`config.mk`:
```
export PLATFORM = asap7
export DESIGN_NAME = eaglesong_sponge_ctrl
export DESIGN_NICKNAME = d
export VERILOG_FILES = /design/src/rtl/eaglesong_pkg.sv /design/src/rtl/eaglesong_pad_word.sv /design/src/rtl/eaglesong_sponge_ctrl.sv
export SDC_FILE = /design/constraint.sdc
export NUM_CORES = 1
export LEC_CHECK = 0
export BUFFER_PORTS_ARGS = -buffer_cell BUFx3_ASAP7_75t_R
export CORE_AREA = 1 1 44.8 45
export CORNER = BC
export CTS_CLUSTER_SIZE = 10
export DETAILED_ROUTE_END_ITERATION = 12
export DIE_AREA = 0 0 45.8 46
export GPL_ROUTABILITY_DRIVEN = 0
export GPL_TIMING_DRIVEN = 0
export SLEW_MARGIN = 30
export SYNTH_ARGS = -nofsm -noshare
export SYNTH_HDL_FRONTEND = slang
export SYNTH_SLANG_ARGS = --single-unit
```
`constraint.sdc`:
```
# times in ps, capacitances in fF
create_clock -name clk -period 220 [get_ports clk]
set_input_delay 11 -clock clk [delete_from_list [all_inputs] [get_ports clk]]
set_output_delay 11 -clock clk [all_outputs]
set_load 0.5 [all_outputs]
```
`src/rtl/eaglesong_pkg.sv`:
```
// rtl/eaglesong_pkg.sv - shared constants, types and FSM encoding for the Eaglesong sponge controller
//
// Contents:
//   RATE_WORDS, STATE_WORDS  rate and state width in 32-bit words
//   DELIM                    domain delimiter byte appended after the message
//   state_t, digest_t        unpacked word arrays for the full state and the digest
//   sponge_state_t           controller FSM states
package eaglesong_pkg;

  localparam int         RATE_WORDS  = 8;
  localparam int         STATE_WORDS = 16;
  localparam logic [7:0] DELIM       = 8'h06;

  typedef logic [31:0] state_t  [STATE_WORDS];
  typedef logic [31:0] digest_t [RATE_WORDS];

  typedef enum logic [2:0] {
    ABSORB,
    PAD,
    PERM_START,
    PERM_ARM,
    PERM_WAIT,
    OUT
  } sponge_state_t;

endpackage

```
`src/rtl/eaglesong_pad_word.sv`:
```
// rtl/eaglesong_pad_word.sv - last-word byte masker and delimiter inserter
//
// Ports:
//   msg_data    in  32  big-endian message word (byte 0 in [31:24])
//   msg_nbytes  in  3   valid bytes in the word; 4..7 pass the word through unchanged
//   padded      out 32  bytes 0..nbytes-1 kept, DELIM at byte nbytes, rest zero
module eaglesong_pad_word
  import eaglesong_pkg::*;
(
  input  logic [31:0] msg_data,
  input  logic [2:0]  msg_nbytes,
  output logic [31:0] padded
);

  always_comb begin
    padded = msg_data;
    if (msg_nbytes < 3'd4) begin
      for (int b = 0; b < 4; b++) begin
        if (3'(b) < msg_nbytes)
          padded[31-8*b -: 8] = msg_data[31-8*b -: 8];
        else if (3'(b) == msg_nbytes)
          padded[31-8*b -: 8] = DELIM;
        else
          padded[31-8*b -: 8] = 8'h00;
      end
    end
  end

endmodule

```
`src/rtl/eaglesong_sponge_ctrl.sv`:
```
// rtl/eaglesong_sponge_ctrl.sv - Eaglesong sponge absorb/pad/squeeze controller
//
// Ports:
//   clk, rst_n                 clock, asynchronous active-low reset
//   msg_valid/msg_ready        message word handshake; msg_data big-endian,
//   msg_data/msg_last          msg_last marks the final word, msg_nbytes its
//   msg_nbytes                 valid byte count (0..4, larger values act as 4)
//   perm_state_in[16]          current state, presented to the engine
//   perm_start                 one-cycle engine launch pulse
//   perm_state_out[16]         engine result
//   perm_done                  engine result valid (level)
//   digest[8], digest_valid    state words 0..7 after the final permutation
//   digest_ready               digest consumed
//   busy                       low only when idle with an all-zero state
module eaglesong_sponge_ctrl
  import eaglesong_pkg::*;
(
  input  logic        clk,
  input  logic        rst_n,
  input  logic        msg_valid,
  output logic        msg_ready,
  input  logic [31:0] msg_data,
  input  logic        msg_last,
  input  logic [2:0]  msg_nbytes,
  output logic [31:0] perm_state_in [STATE_WORDS],
  output logic        perm_start,
  input  logic [31:0] perm_state_out [STATE_WORDS],
  input  logic        perm_done,
  output logic [31:0] digest [RATE_WORDS],
  output logic        digest_valid,
  input  logic        digest_ready,
  output logic        busy
);

  sponge_state_t fsm, fsm_nxt;
  state_t        state;
  logic [2:0]    idx;
  logic [2:0]    pad_idx;
  logic          final_blk;
  logic          pad_pending;
  logic [31:0]   padded_word;
  logic [31:0]   absorb_word;
  logic          accept;
  logic          short_last;
  logic          full_last;
  logic          state_nz;

  eaglesong_pad_word u_pad (
    .msg_data   (msg_data),
    .msg_nbytes (msg_nbytes),
    .padded     (padded_word)
  );

  // Gated by rst_n so the source sees no ready while reset is held.
  assign msg_ready   = rst_n && (fsm == ABSORB);
  assign accept      = msg_valid && msg_ready;
  assign short_last  = msg_last && (msg_nbytes < 3'd4);
  assign full_last   = msg_last && !short_last;
  // msg_nbytes is meaningless on non-last words, so only the last word is padded.
  assign absorb_word = msg_last ? padded_word : msg_data;

  always_ff @(posedge clk or negedge rst_n) begin
    if (!rst_n) fsm <= ABSORB;
    else        fsm <= fsm_nxt;
  end

  always_comb begin
    fsm_nxt      = fsm;
    perm_start   = 1'b0;
    digest_valid = 1'b0;
    case (fsm)
      ABSORB: begin
        if (accept) begin
          if (short_last)      fsm_nxt = PERM_START;
          else if (full_last)  fsm_nxt = (idx == 3'd7) ? PERM_START : PAD;
          else if (idx == 3'd7) fsm_nxt = PERM_START;
        end
      end
      PAD:        fsm_nxt = PERM_START;
      PERM_START: begin
        perm_start = 1'b1;
        fsm_nxt    = PERM_ARM;
      end
      // The engine's done level is still the previous run's for this cycle.
      PERM_ARM:   fsm_nxt = PERM_WAIT;
      PERM_WAIT: begin
        if (perm_done) begin
          if (final_blk)        fsm_nxt = OUT;
          else if (pad_pending) fsm_nxt = PAD;
          else                  fsm_nxt = ABSORB;
        end
      end
      OUT: begin
        digest_valid = 1'b1;
        if (digest_ready) fsm_nxt = ABSORB;
      end
      default: fsm_nxt = ABSORB;
    endcase
  end

  always_ff @(posedge clk or negedge rst_n) begin
    if (!rst_n) begin
      for (int i = 0; i < STATE_WORDS; i++) state[i] <= '0;
      idx         <= '0;
      pad_idx     <= '0;
      final_blk   <= 1'b0;
      pad_pending <= 1'b0;
    end else begin
      case (fsm)
        ABSORB: begin
          if (accept) begin
            state[{1'b0, idx}] <= state[{1'b0, idx}] ^ absorb_word;
            idx <= idx + 3'd1;
            if (short_last) final_blk <= 1'b1;
            // A full last word leaves the delimiter for the next rate word,
            // which may fall into a fresh block when this one is full.
            if (full_last) begin
              pad_pending <= 1'b1;
              pad_idx     <= idx + 3'd1;
            end
          end
        end
        PAD: begin
          state[{1'b0, pad_idx}] <= state[{1'b0, pad_idx}] ^ {DELIM, 24'h0};
          pad_pending <= 1'b0;
          final_blk   <= 1'b1;
        end
        PERM_WAIT: begin
          if (perm_done) begin
            state <= perm_state_out;
            idx   <= '0;
          end
        end
        OUT: begin
          if (digest_ready) begin
            for (int i = 0; i < STATE_WORDS; i++) state[i] <= '0;
            final_blk <= 1'b0;
            idx       <= '0;
          end
        end
        default: ;
      endcase
    end
  end

  assign perm_state_in = state;

  always_comb begin
    for (int i = 0; i < RATE_WORDS; i++)
      digest[i] = (fsm == OUT) ? state[i] : 32'h0;
  end

  always_comb begin
    state_nz = 1'b0;
    for (int i = 0; i < STATE_WORDS; i++) state_nz = state_nz | (|state[i]);
  end

  assign busy = (fsm != ABSORB) || (idx != 3'd0) || state_nz;

endmodule

```
==> results of run 1 <==
==> stage by stage <==
| step | power [W] | TNS [ps] | instances | worst slack (ps) |
|---|---|---|---|---|
| final | 0.0304 | -38310 | 8146 | -117 |
| after global routing | 0.0308 | -43860 | 8146 | -122 |
| after CTS | 0.0281 | -41428 | 6700 | -123 |
| after detailed placement | 0.0213 | -42126 | 5413 | -90.3 |
| after global placement | 0.0213 | -395604 | 5408 | -496 |
| after floorplan | 0.0155 | -23.0 | 3679 | -3.83 |
==> cells in the mapped netlist (20+ instances only) <==
| master | instances | area [um2] |
|---|---|---|
| INVx1 | 529 | 23.1 |
| DFFASRHQNx1 | 523 | 198 |
| NOR2x1 | 360 | 31.5 |
| AO32x1 | 269 | 31.4 |
| AO21x1 | 239 | 20.9 |
| BUFx2 | 222 | 16.2 |
| OAI22x1 | 162 | 23.6 |
| AOI22x1 | 160 | 23.3 |
| AND2x2 | 104 | 9.10 |
| AND4x1 | 100 | 10.2 |
| AND5x1 | 66 | 7.70 |
| NAND2x1 | 56 | 4.90 |
| XNOR2x2 | 49 | 7.86 |
| BUFx3 | 40 | 3.50 |
| OA222x2 | 36 | 6.30 |
| AND3x1 | 30 | 2.62 |
| OR3x1 | 28 | 2.45 |
| AO221x1 | 20 | 2.92 |
| OA211x2 | 20 | 2.33 |
==> state kept, by name, summed over array words and instances (netlist names) <==
name / flops
perm_state_in: 512
final_blk: 1
pad_idx: 3
fsm: 3
pad_pending: 1
idx: 3
==> layout make-up <==
type,count,area (um2),area share
timing repair buffer,4012,331,0.384
multi-input combinational,1816,215,0.250
sequential,523,198,0.230
buffer,274,32.7,0.0380
clock buffer,58,24.8,0.0288
inverter,530,23.3,0.0271
tie,523,22.9,0.0266
tap,406,11.8,0.0137
clock inverter,4,1.24,0.00144
==> logic make-up after synthesis <==
family,after synthesis
AOI/OAI and AO/OA,978
buffers and inverters,817
and+or+nand+nor,788
DFF,523
xor gates and xnor gates,50
other,1
==> final timing paths <==
kind                                     startpoint            endpoint  slack (ps)  depth (start not counted)
worst max-delay path             perm_state_in[295]                busy        -117                          7
max in group asynchronous                     rst_n  perm_state_in[187]           4                          8
min in group asynchronous                     rst_n  perm_state_in[504]          -1                          5
worst min-delay path            perm_state_out[390]  perm_state_in[390]         -17                          5
worst max register to register               idx[1]  perm_state_in[326]         -64                          8
worst min register to register   perm_state_in[405]  perm_state_in[405]          47                          1
==> worst max-delay path, stage by stage (launching register included) <==
cell,delay (ps)
DFFASRHQNx1,64
AND4x1,35
AND5x1,37
AND4x1,27
AND5x1,34
AND4x1,25
NAND2x1,7
BUFx3,14
==> what timing repair did <==
| item | in CTS | in global routing |
|---|---|---|
| gates cloned | 24 | 23 |
| setup buffers | 82 | 79 |
| hold endpoints to repair | 738 | 503 |
| endpoints found under the setup margin | 778 | 808 |
| hold buffers | 1120 | 1358 |
| pin swaps | 5 | 91 |
==> cells in the final DEF (no fill, tap or decap), types with 54 or more instances in the layout <==
cell type / instances
BUFx12f: 105
BUFx24: 55
NOR2x1: 159
AOI22x1: 160
AND2x2: 100
OAI22x1: 162
NOR2x2: 202
AND4x1: 91
AO32x1: 269
NAND2x1: 54
DFFASRHQNx1: 523
INVx1: 524
BUFx3: 1452
BUFx2: 2611
BUFx6f: 81
TIEHIx1: 523
AND5x1: 63
AO21x1: 239
==> metal layers <==
metal  GRT usage  vias up  wire length (um)
M4        0.0965     1910              5880
M6       0.00201       23                93
M2         0.319    33300              9230
M1             -    19800                 -
M7      0.000498        -                44
M3         0.309     8687             15200
M5        0.0641       78              2530
==> power by group <==
part           switching, W  internal (W)
logic               0.00901       0.00883
clock network       0.00169       0.00349
registers           0.00245       0.00493
==> summary.md, run 1 <==
| Metric | Value |
|---|---|
| Status | complete, but fails checks |
| Violated checks | negative hold slack, negative setup slack |
| Global Route Usage Sum | 0.160 |
| Max_slew headroom | 0.0476 |
| Post-synthesis compound-gate area fraction | 0.271 |
| Worst Hold Slack | -16.5 ps |
| Antenna-violating nets left | 0 |
| Hold Vio Cnt, Final | 103 |
| GR Overflow Total | 0 |
| Vias per inst | 7.83 |
| Seq/Total Area, Yosys | 0.444 |
| Crit-path max FO | 5 |
| Final min period | 337 ps |
| Row count | 162 |
| Worst skew pair latency | 82 ps |
| Setup ws final | -117 ps |
| Worst-path clk slew | 11 ps |
| Post-synth top flop | DFFASRHQNx1 |
| Setup-failing EPs final | 775 |
| CTS tree | done |
| Syn. warnings | 1 |
| Critical Path Start Type | flop |
| Critical Path Sink Type | output port |
| Starting DRT DRC Count | 1,871 |
| TritonRoute pass-1 iters | 7 |
| Sink Count | 523 |
| HP Class | input pin to flop |
| Main combinational cell family by area after synthesis | compound AO/OA/AOI/OAI gates |
| Final Cycle Share | 1.53 |
| Die area | 2110 um2 |
| Clock H-tree levels | 2 |
| Placed Area | 600 um2 |
| FILL cells | 8,031 |
| DR vias | 63,800 |
| RSZ-0062 raised after global routing | true |
| P_leak | 535 nW |
| Synth cell types | 44 |
| IO buf count | 1,323 |
| Die Y | 46 um |
| Worst-Margin Slew | 305 ps |
| Final Util | 0.450 |
| Post-synthesis xor/xnor area fraction | 0.0179 |
| DRC | 0 |
| Core ar. | 1910 um2 |
| Adder-cell share of the synthesized area | 0 |
| Avg Inst Size Synth | 0.142 um2 |
| Post-synthesis simple-gate area fraction | 0.164 |
| Ratio of cells with drive above 1 in the final layout | 0.626 |
| Root Driver | BUFx16f |
| Mapped Cells | 3,157 |
| Skew final | 11.7 ps |
| Routed wire length | 33.0 mm |
| Initial Util | 0.234 |
| Slew Limit Fails | 0 |
| Peak supply drop | 11.2 mV |
| First-pass GRT wire length | 37.7 mm |
| Largest net degree at the start of global routing | 112 |
| Wire per inst | 4.05 um |
| Finished layout cell area | 861 um2 |
| Max Clk Rate | 2.97 GHz |
| Half-perimeter wire length after placement | 22.9 mm |
| Pwr dens | 35,300 nW/um2 |
| N_diodes | 0 |
| # nets final | 8,291 |
| IO Count | 1,325 |
| Synth Register Bits | 523 |
| Async SR Flop Fraction | 1.00 |
| Clock Path Buffers | 3 |
| Setup CP Type | flop to output port |
| Number of global-route vias before repair | 46,600 |
| Chip width | 45.8 um |
| TritonCTS Buffers | 58 |
| Area grow syn2layout | 92.6% |
| Cell Area, Synth | 447 um2 |
| CP arrival | 326 ps |
| Max_cap viols | 0 |
| Crit path required time | 209 ps |
No activity file was read; power rests on OpenSTA's default activity.
==> inputs of run 2 (changes only) <==
- CORE_AREA: 1 1 44.8 45 -> 1 1 43.8 44
- DIE_AREA: 0 0 45.8 46 -> 0 0 44.8 45
==> run 2 against run 1 <==
Against the previous run:
- the run ends with negative hold slack, max-slew violations, negative setup slack unresolved
- power increased by 2.2%
- count of clock-buffer cells in the layout unchanged
- critical path depth unchanged
- sequential cell count unchanged
- worst setup slack improved by 0.79 ps
- clock skew increased by 5.9 ps
- sequential share of layout area decreased by 0.37 points
- hold slack got worse by 0.24 ps
- final area increased by 1.6%
- clock power about the same
- die area decreased by 4.3%
- first-iteration DRC count decreased by 12%
==> summary.md, run 2 (synthesis gave the netlist of run 1 again) <==
| Metric | Value |
|---|---|
| Status | complete, but fails checks (unchanged) |
| Violated checks | negative hold slack, max-slew violations, negative setup slack (was negative hold slack, negative setup slack) |
| Skew final | 17.5 ps (was 11.7 ps) |
| Chip width | 44.8 um (was 45.8 um) |
| Routed wire length | 33.0 mm (about the same) |
| Critical Path Sink Type | output port (unchanged) |
| Worst-path clk slew | 11 ps (about the same) |
| Number of global-route vias before repair | 47,000 (was 46,600) |
| TritonRoute pass-1 iters | 6 (was 7) |
| N_diodes | 0 (unchanged) |
| Critical Path Start Type | flop (unchanged) |
| Power Internal | 0.0177 W (was 0.0172 W) |
| Worst skew pair latency | 84 ps (was 82 ps) |
| TritonCTS Buffers | 58 (unchanged) |
| Comb pwr share | 0.596 (was 0.587) |
| GR Overflow Total | 0 (unchanged) |
| R2R Path Start | fsm[0] (was idx[1]) |
| Multi-input gate area | 220 um2 (was 215 um2) |
| Sink Count | 523 (unchanged) |
| Peak supply drop | 16.6 mV (was 11.2 mV) |
| Max FFs per register | 512 (unchanged) |
| Initial Util | 0.245 (was 0.234) |
| Max Clk Rate | 2.98 GHz (was 2.97 GHz) |
| Starting DRT DRC Count | 1,655 (was 1,871) |
| Reg2reg end | perm_state_in[429] (was perm_state_in[326]) |
| Max_slew headroom | -0.0269 (was 0.0476) |
| CTS tree | done (unchanged) |
| Die area | 2020 um2 (was 2110 um2) |
| Pwr dens | 35,500 nW/um2 (was 35,300 nW/um2) |
| Setup ws final | -116 ps (was -117 ps) |
| HP Class | input pin to flop (unchanged) |
| Global Route Usage Sum | 0.167 (was 0.160) |
| Setup-failing EPs final | 923 (was 775) |
| P_leak | 550 nW (was 535 nW) |
| Hold Vio Cnt, Final | 156 (was 103) |
| IO buf count | 1,323 (unchanged) |
| Crit path required time | 209 ps (about the same) |
| Wire per inst | 4.02 um (was 4.05 um) |
| FF+latch area | 198 um2 (unchanged) |
| M4 Wirelength | 5.95 mm (was 5.88 mm) |
| Root Driver | BUFx16f (unchanged) |
| Max_cap viols | 0 (unchanged) |
| Area grow syn2layout | 95.8% (was 92.6%) |
| Clock H-tree levels | 2 (unchanged) |
| Largest net degree at the start of global routing | 103 (was 112) |
| Commonest non-fill, non-tap cell in the layout | BUFx2 (unchanged) |
| Worst Hold Depth | 5 (unchanged) |
| Most frequent cells in the layout | BUFx2 (2,611), BUFx3 (1,463), INVx1 (526) (was BUFx2 (2,611), BUFx3 (1,452), INVx1 (524)) |
| Clk pwr share | 0.166 (was 0.170) |
| # nets final | 8,367 (was 8,291) |
| Wire length on M2 | 9.13 mm (was 9.23 mm) |
| Antenna-violating nets left | 0 (unchanged) |
| Sequential Power Share | 0.238 (was 0.243) |
| R2R cell count | 8 (unchanged) |
| Row count | 158 (was 162) |
| Switching Fraction | 0.431 (was 0.433) |
| R2R setup slack | -53 ps (was -64 ps) |
| Hold endpoint | perm_state_in[273] (was perm_state_in[390]) |
| DR WL M3 | 15.4 mm (was 15.2 mm) |
| Ratio of cells with drive above 1 in the final layout | 0.638 (was 0.626) |
| Half-perimeter wire length after placement | 22.6 mm (was 22.9 mm) |
| Dpl ws | -88.0 ps (was -90.3 ps) |
| DRC | 0 (unchanged) |
| CP arrival | 325 ps (was 326 ps) |
| Clock Path Buffers | 3 (unchanged) |
| Die Y | 45 um (was 46 um) |
| First-pass GRT wire length | 37.7 mm (about the same) |
| Core ar. | 1820 um2 (was 1910 um2) |
| Final Util | 0.480 (was 0.450) |
| Worst-Margin Slew | 329 ps (was 305 ps) |
| RSZ-0062 raised after global routing | true (unchanged) |
| Slew Limit Fails | 7 (was 0) |
| Final min period | 336 ps (was 337 ps) |
| FILL cells | 7,605 (was 8,031) |
| Setup CP Type | flop to output port (unchanged) |
| Final total power | 0.0311 W (was 0.0304 W) |
| Crit-path max FO | 5 (unchanged) |
| P_sw | 0.0134 W (was 0.0131 W) |
| Worst hold start | perm_state_out[273] (was perm_state_out[390]) |
| DR vias | 63,500 (was 63,800) |
| IO Count | 1,325 (unchanged) |
| Final Cycle Share | 1.53 (about the same) |
| Worst Hold Slack | -16.8 ps (was -16.5 ps) |
| Vias per inst | 7.73 (was 7.83) |
[run 2: worst max-delay path by stage]
stage / slack [ps] / endpoint / cells past startpoint / from
detailed placement: -88 / perm_state_in[23] / 9 / rst_n
CTS: -129 / busy / 8 / perm_state_in[441]
finish: -116 / busy / 7 / perm_state_in[341]
global placement: -473 / perm_state_in[19] / 8 / rst_n
floorplan: -4 / perm_state_in[442] / 10 / fsm[0]
global route: -122 / busy / 7 / perm_state_in[293]
[run 2: timing repair]
| item | in CTS | in global routing |
|---|---|---|
| hold buffers | 1126 | 1369 |
| pin swaps | 87 | 128 |
| setup endpoints to repair | 778 | 944 |
| setup buffers | 108 | 104 |
| hold endpoints to repair | 718 | 559 |
| gates cloned | 52 | 27 |
| resized for setup | 711 | 281 |
[run 2: through the flow]
stage               instance area (um2)  setup TNS [ps]  cells
global placement                    598         -384810   5398
global route                        875          -47868   8212
floorplan                           470           -23.0   3679
finish                              875          -46592   8212
detailed placement                  600          -43375   5404
CTS                                 756          -39956   6750
[run 2: cell type report]
class | instances | area share
multi-input cells | 1819 | 0.251
clock buffers | 58 | 0.0283
clock inverters | 4 | 0.00142
well taps | 396 | 0.0132
flip-flops and latches | 523 | 0.227
plain buffers | 273 | 0.0395
tie cells | 523 | 0.0261
repair buffers | 4086 | 0.387
inverters | 530 | 0.0267
[run 2: worst max-delay path: stages, from the launching register on]
cell and delay [ps]:
DFFASRHQNx1 69, AND4x1 31, AND5x1 31, AND4x1 24
AND5x2 36, AND4x1 25, NAND2x1 7, BUFx3 14
[run 2: power by group through the flow]
stage	registers, W	clock network [W]	logic (W)
3_3_place_gp	0.00747	0	0.0138
4_1_cts	0.00730	0.00515	0.0166
2_1_floorplan	0.00634	0	0.00914
3_5_place_dp	0.00742	0	0.0139
5_1_grt	0.00739	0.00527	0.0188
6_report	0.00739	0.00517	0.0185
[run 2: routing by layer]
metal / part of all wire / track usage / vias to the layer above
M1: - / - / 20000
M2: 0.28 / 0.330 / 33200
M3: 0.47 / 0.327 / 8349
M4: 0.18 / 0.101 / 1767
M5: 0.071 / 0.0621 / 89
M6: 0.0031 / 0.00462 / 20
M7: 0.0011 / 0 / -
==> inputs of run 3 (changes only) <==
- ABC_AREA: unset -> 1
- CORE_AREA: 1 1 43.8 44 -> 1 1 43.9 44.1
- DIE_AREA: 0 0 44.8 45 -> 0 0 44.9 45.1
==> run 3 against run 2 <==
Against the previous run:
- the run ends with negative hold slack, negative setup slack unresolved
- highest routed layer unchanged
- synthesized area rose by 32%
- combinational power increased by 35%
- final cell count rose by 19%
- clock skew down 1.4 ps
- clock power barely moved
- fmax rose by 12%
- power up 16%
- worst setup slack better by 35 ps
- sequential power fell by 20%
- first-iteration DRC count down 38%
==> summary.md, run 3 <==
| Metric | Value |
|---|---|
| Initial Util | 0.322 (was 0.245) |
| CP arrival | 290 ps (was 325 ps) |
| Die area | 2020 um2 (about the same) |
| Worst-path clk slew | 11 ps (about the same) |
| DR vias | 73,600 (was 63,500) |
| Clock H-tree levels | 2 (unchanged) |
| Routed wire length | 35.9 mm (was 33.0 mm) |
| Slew Limit Fails | 0 (was 7) |
| Worst skew pair latency | 89 ps (was 84 ps) |
| Hold Vio Cnt, Final | 10 (was 156) |
| Pwr dens | 35,800 nW/um2 (was 35,500 nW/um2) |
| Async SR Flop Fraction | 1.00 (unchanged) |
| Max FFs per register | 512 (unchanged) |
| Sink Count | 523 (unchanged) |
| P_leak | 619 nW (was 550 nW) |
| Wire per inst | 3.68 um (was 4.02 um) |
| N_diodes | 0 (unchanged) |
| Setup-failing EPs final | 810 (was 923) |
| Final min period | 301 ps (was 336 ps) |
| HP Class | input pin to flop (unchanged) |
| Antenna-violating nets left | 0 (unchanged) |
| Crit-path max FO | 2 (was 5) |
| Max_cap viols | 0 (unchanged) |
| Area grow syn2layout | 70.5% (was 95.8%) |
| Peak supply drop | 16.3 mV (was 16.6 mV) |
| Root Driver | BUFx16f (unchanged) |
| Starting DRT DRC Count | 1,018 (was 1,655) |
| Global Route Usage Sum | 0.189 (was 0.167) |
| GR Overflow Total | 0 (unchanged) |
| Die Y | 45.1 um (was 45 um) |
| Seq/Total Area, Yosys | 0.335 (was 0.444) |
| Yosys top cell by area | DFFASRHQNx1 (unchanged) |
| Setup ws final | -81.3 ps (was -116 ps) |
| Commonest cells post-synth | INVx1 (689), OAI21x1 (689), NOR2x1 (653) (was INVx1 (529), DFFASRHQNx1 (523), NOR2x1 (360)) |
| DRC | 0 (unchanged) |
| Synth cell types | 32 (was 44) |
| CTS tree | done (unchanged) |
| Violated checks | negative hold slack, negative setup slack (was negative hold slack, max-slew violations, negative setup slack) |
| TritonRoute pass-1 iters | 5 (was 6) |
| Worst Hold Slack | -3.57 ps (was -16.8 ps) |
| Setup CP Type | flop to output port (unchanged) |
| Worst-Margin Slew | 254 ps (was 329 ps) |
| Ranking of synthesized cells by area | DFFASRHQNx1 (34%), OAI21x1 (14%), NOR2x1 (9.7%), AOI21x1 (8.6%), AND3x1 (7.6%) (was DFFASRHQNx1 (44%), NOR2x1 (7.0%), AO32x1 (7.0%), OAI22x1 (5.3%), AOI22x1 (5.2%)) |
| Max_slew headroom | 0.207 (was -0.0269) |
| Mapped Cells | 4,810 (was 3,157) |
| Vias per inst | 7.55 (was 7.73) |
| RSZ-0062 raised after global routing | true (unchanged) |
| Chip width | 44.9 um (was 44.8 um) |
| Post-synth top flop | DFFASRHQNx1 (unchanged) |
| Crit path required time | 209 ps (about the same) |
| Final Util | 0.549 (was 0.480) |
| Critical Path Start Type | flop (unchanged) |
| Number of global-route vias before repair | 58,200 (was 47,000) |
| IO Count | 1,325 (unchanged) |
| Critical Path Sink Type | output port (unchanged) |
| # nets final | 9,902 (was 8,367) |
| Commonest non-fill, non-tap cell in the layout | BUFx2 (unchanged) |
| TNS Setup | -41,699 ps (was -46,592 ps) |
| Largest net degree at the start of global routing | 96 (was 103) |
| Avg Inst Size Synth | 0.123 um2 (was 0.142 um2) |
| Final Cycle Share | 1.37 (was 1.53) |
| Ratio of cells with drive above 1 in the final layout | 0.516 (was 0.638) |
| FILL cells | 8,740 (was 7,605) |
| Status | complete, but fails checks (unchanged) |
| Max Clk Rate | 3.32 GHz (was 2.98 GHz) |
| Clock Path Buffers | 3 (unchanged) |
| Row count | 159 (was 158) |
| IO buf count | 1,324 (was 1,323) |
| Skew final | 16.1 ps (was 17.5 ps) |
| Synth Register Bits | 523 (unchanged) |
| TritonCTS Buffers | 58 (unchanged) |
| Most frequent cells in the layout | BUFx2 (2,608), BUFx3 (1,430), OAI21x1 (689) (was BUFx2 (2,611), BUFx3 (1,463), INVx1 (526)) |
| Half-perimeter wire length after placement | 25.9 mm (was 22.6 mm) |
| Syn. warnings | 1 (unchanged) |
| Core ar. | 1840 um2 (was 1820 um2) |
| First-pass GRT wire length | 43.8 mm (was 37.7 mm) |
| Share of the synthesized area in the top cell type | 0.335 (was 0.444) |
| Cell Area, Synth | 592 um2 (was 447 um2) |
==> run 3: cell count changes in the layout (fill, tap and decap cells not counted), moves of 155 or more <==
cell	delta
AO32x1	-269
AOI22x1	-155
AOI21x1	+418
INVx1	+160
OAI21x1	+688
NAND2x1	+371
OAI22x1	-161
AO21x1	-218
AND3x1	+483
NOR2x1	+366
==> run 3: power by group <==
part | internal [W] | switching, W | leakage [nW]
registers | 0.00442 | 0.00152 | 55.4
logic | 0.0103 | 0.0147 | 537
clock network | 0.00349 | 0.00168 | 26.7
total | 0.0182 | 0.0179 | 619
==> run 3: layout make-up <==
class                   instances  area (um2)  share of cell area
flip-flops and latches        523         198               0.196
repair buffers               3956         326               0.323
clock inverters                 4        1.36             0.00134
well taps                     398        11.6              0.0115
multi-input cells            3209         348               0.345
plain buffers                 386        45.3              0.0449
tie cells                     523        22.9              0.0227
clock buffers                  58        24.8              0.0246
inverters                     692        30.4              0.0301
==> run 3: worst paths after layout <==
kind	from	endpoint	slack (ps)	depth (start not counted)
worst max-delay path	perm_state_in[508]	busy	-81	10
worst min-delay path	msg_nbytes[0]	perm_state_in[346]	-4	6
worst max register to register	fsm[1]	perm_state_in[64]	-70	14
worst min register to register	pad_pending	pad_pending	41	1
max in group asynchronous	rst_n	perm_state_in[9]	-10	8
min in group asynchronous	rst_n	perm_state_in[266]	12	6
==> run 3: repair_timing <==
item                       in CTS  in global routing
pin swaps                      35                 36
setup endpoints to repair     778                784
hold endpoints to repair      693                450
hold buffers                 1453                959
setup buffers                  93                 58
gates cloned                   33                 41
==> run 3: per-layer routing <==
| layer | GRT usage | wire [um] | vias to the layer above | part of all wire |
|---|---|---|---|---|
| M7 | 0.00184 | 38 | - | 0.0011 |
| M6 | 0.00206 | 24 | 12 | 0.00067 |
| M5 | 0.0661 | 2130 | 38 | 0.059 |
| M4 | 0.101 | 5860 | 1516 | 0.16 |
| M3 | 0.390 | 17600 | 8016 | 0.49 |
| M2 | 0.367 | 10200 | 39800 | 0.28 |
| M1 | - | - | 24300 | - |
==> run 3: critical path, cell delays in order (launching register included) <==
cell         delay [ps]
DFFASRHQNx1          50
NAND2x2              22
NOR2x1               14
NAND2x1              11
NOR2x1               10
NAND2x1              16
NOR2x1               13
NAND2x1              19
NOR2x1               13
NAND3x1              10
BUFx3                17
==> run 3: kinds of logic after synthesis <==
kind of cell	share of synthesized area
buffers and inverters	0.101
XOR/XNOR	0.00461
flip-flops	0.335
AND/OR/NAND/NOR	0.269
AO/OA/AOI/OAI	0.290
other	0.0000739
==> run 3: stage by stage <==
stage                     cells  instance area [um2]  power [W]  hold slack, ps  worst slack (ps)
after floorplan            5332                  618     0.0195           -5.90             -11.2
after global placement     7054                  745     0.0254            34.3              -545
after detailed placement   7059                  747     0.0255            22.3             -84.3
after CTS                  8700                  916     0.0331           -35.6             -84.2
after global routing       9749                 1010     0.0367          -0.793             -85.7
final                      9749                 1010     0.0361           -3.57             -81.3
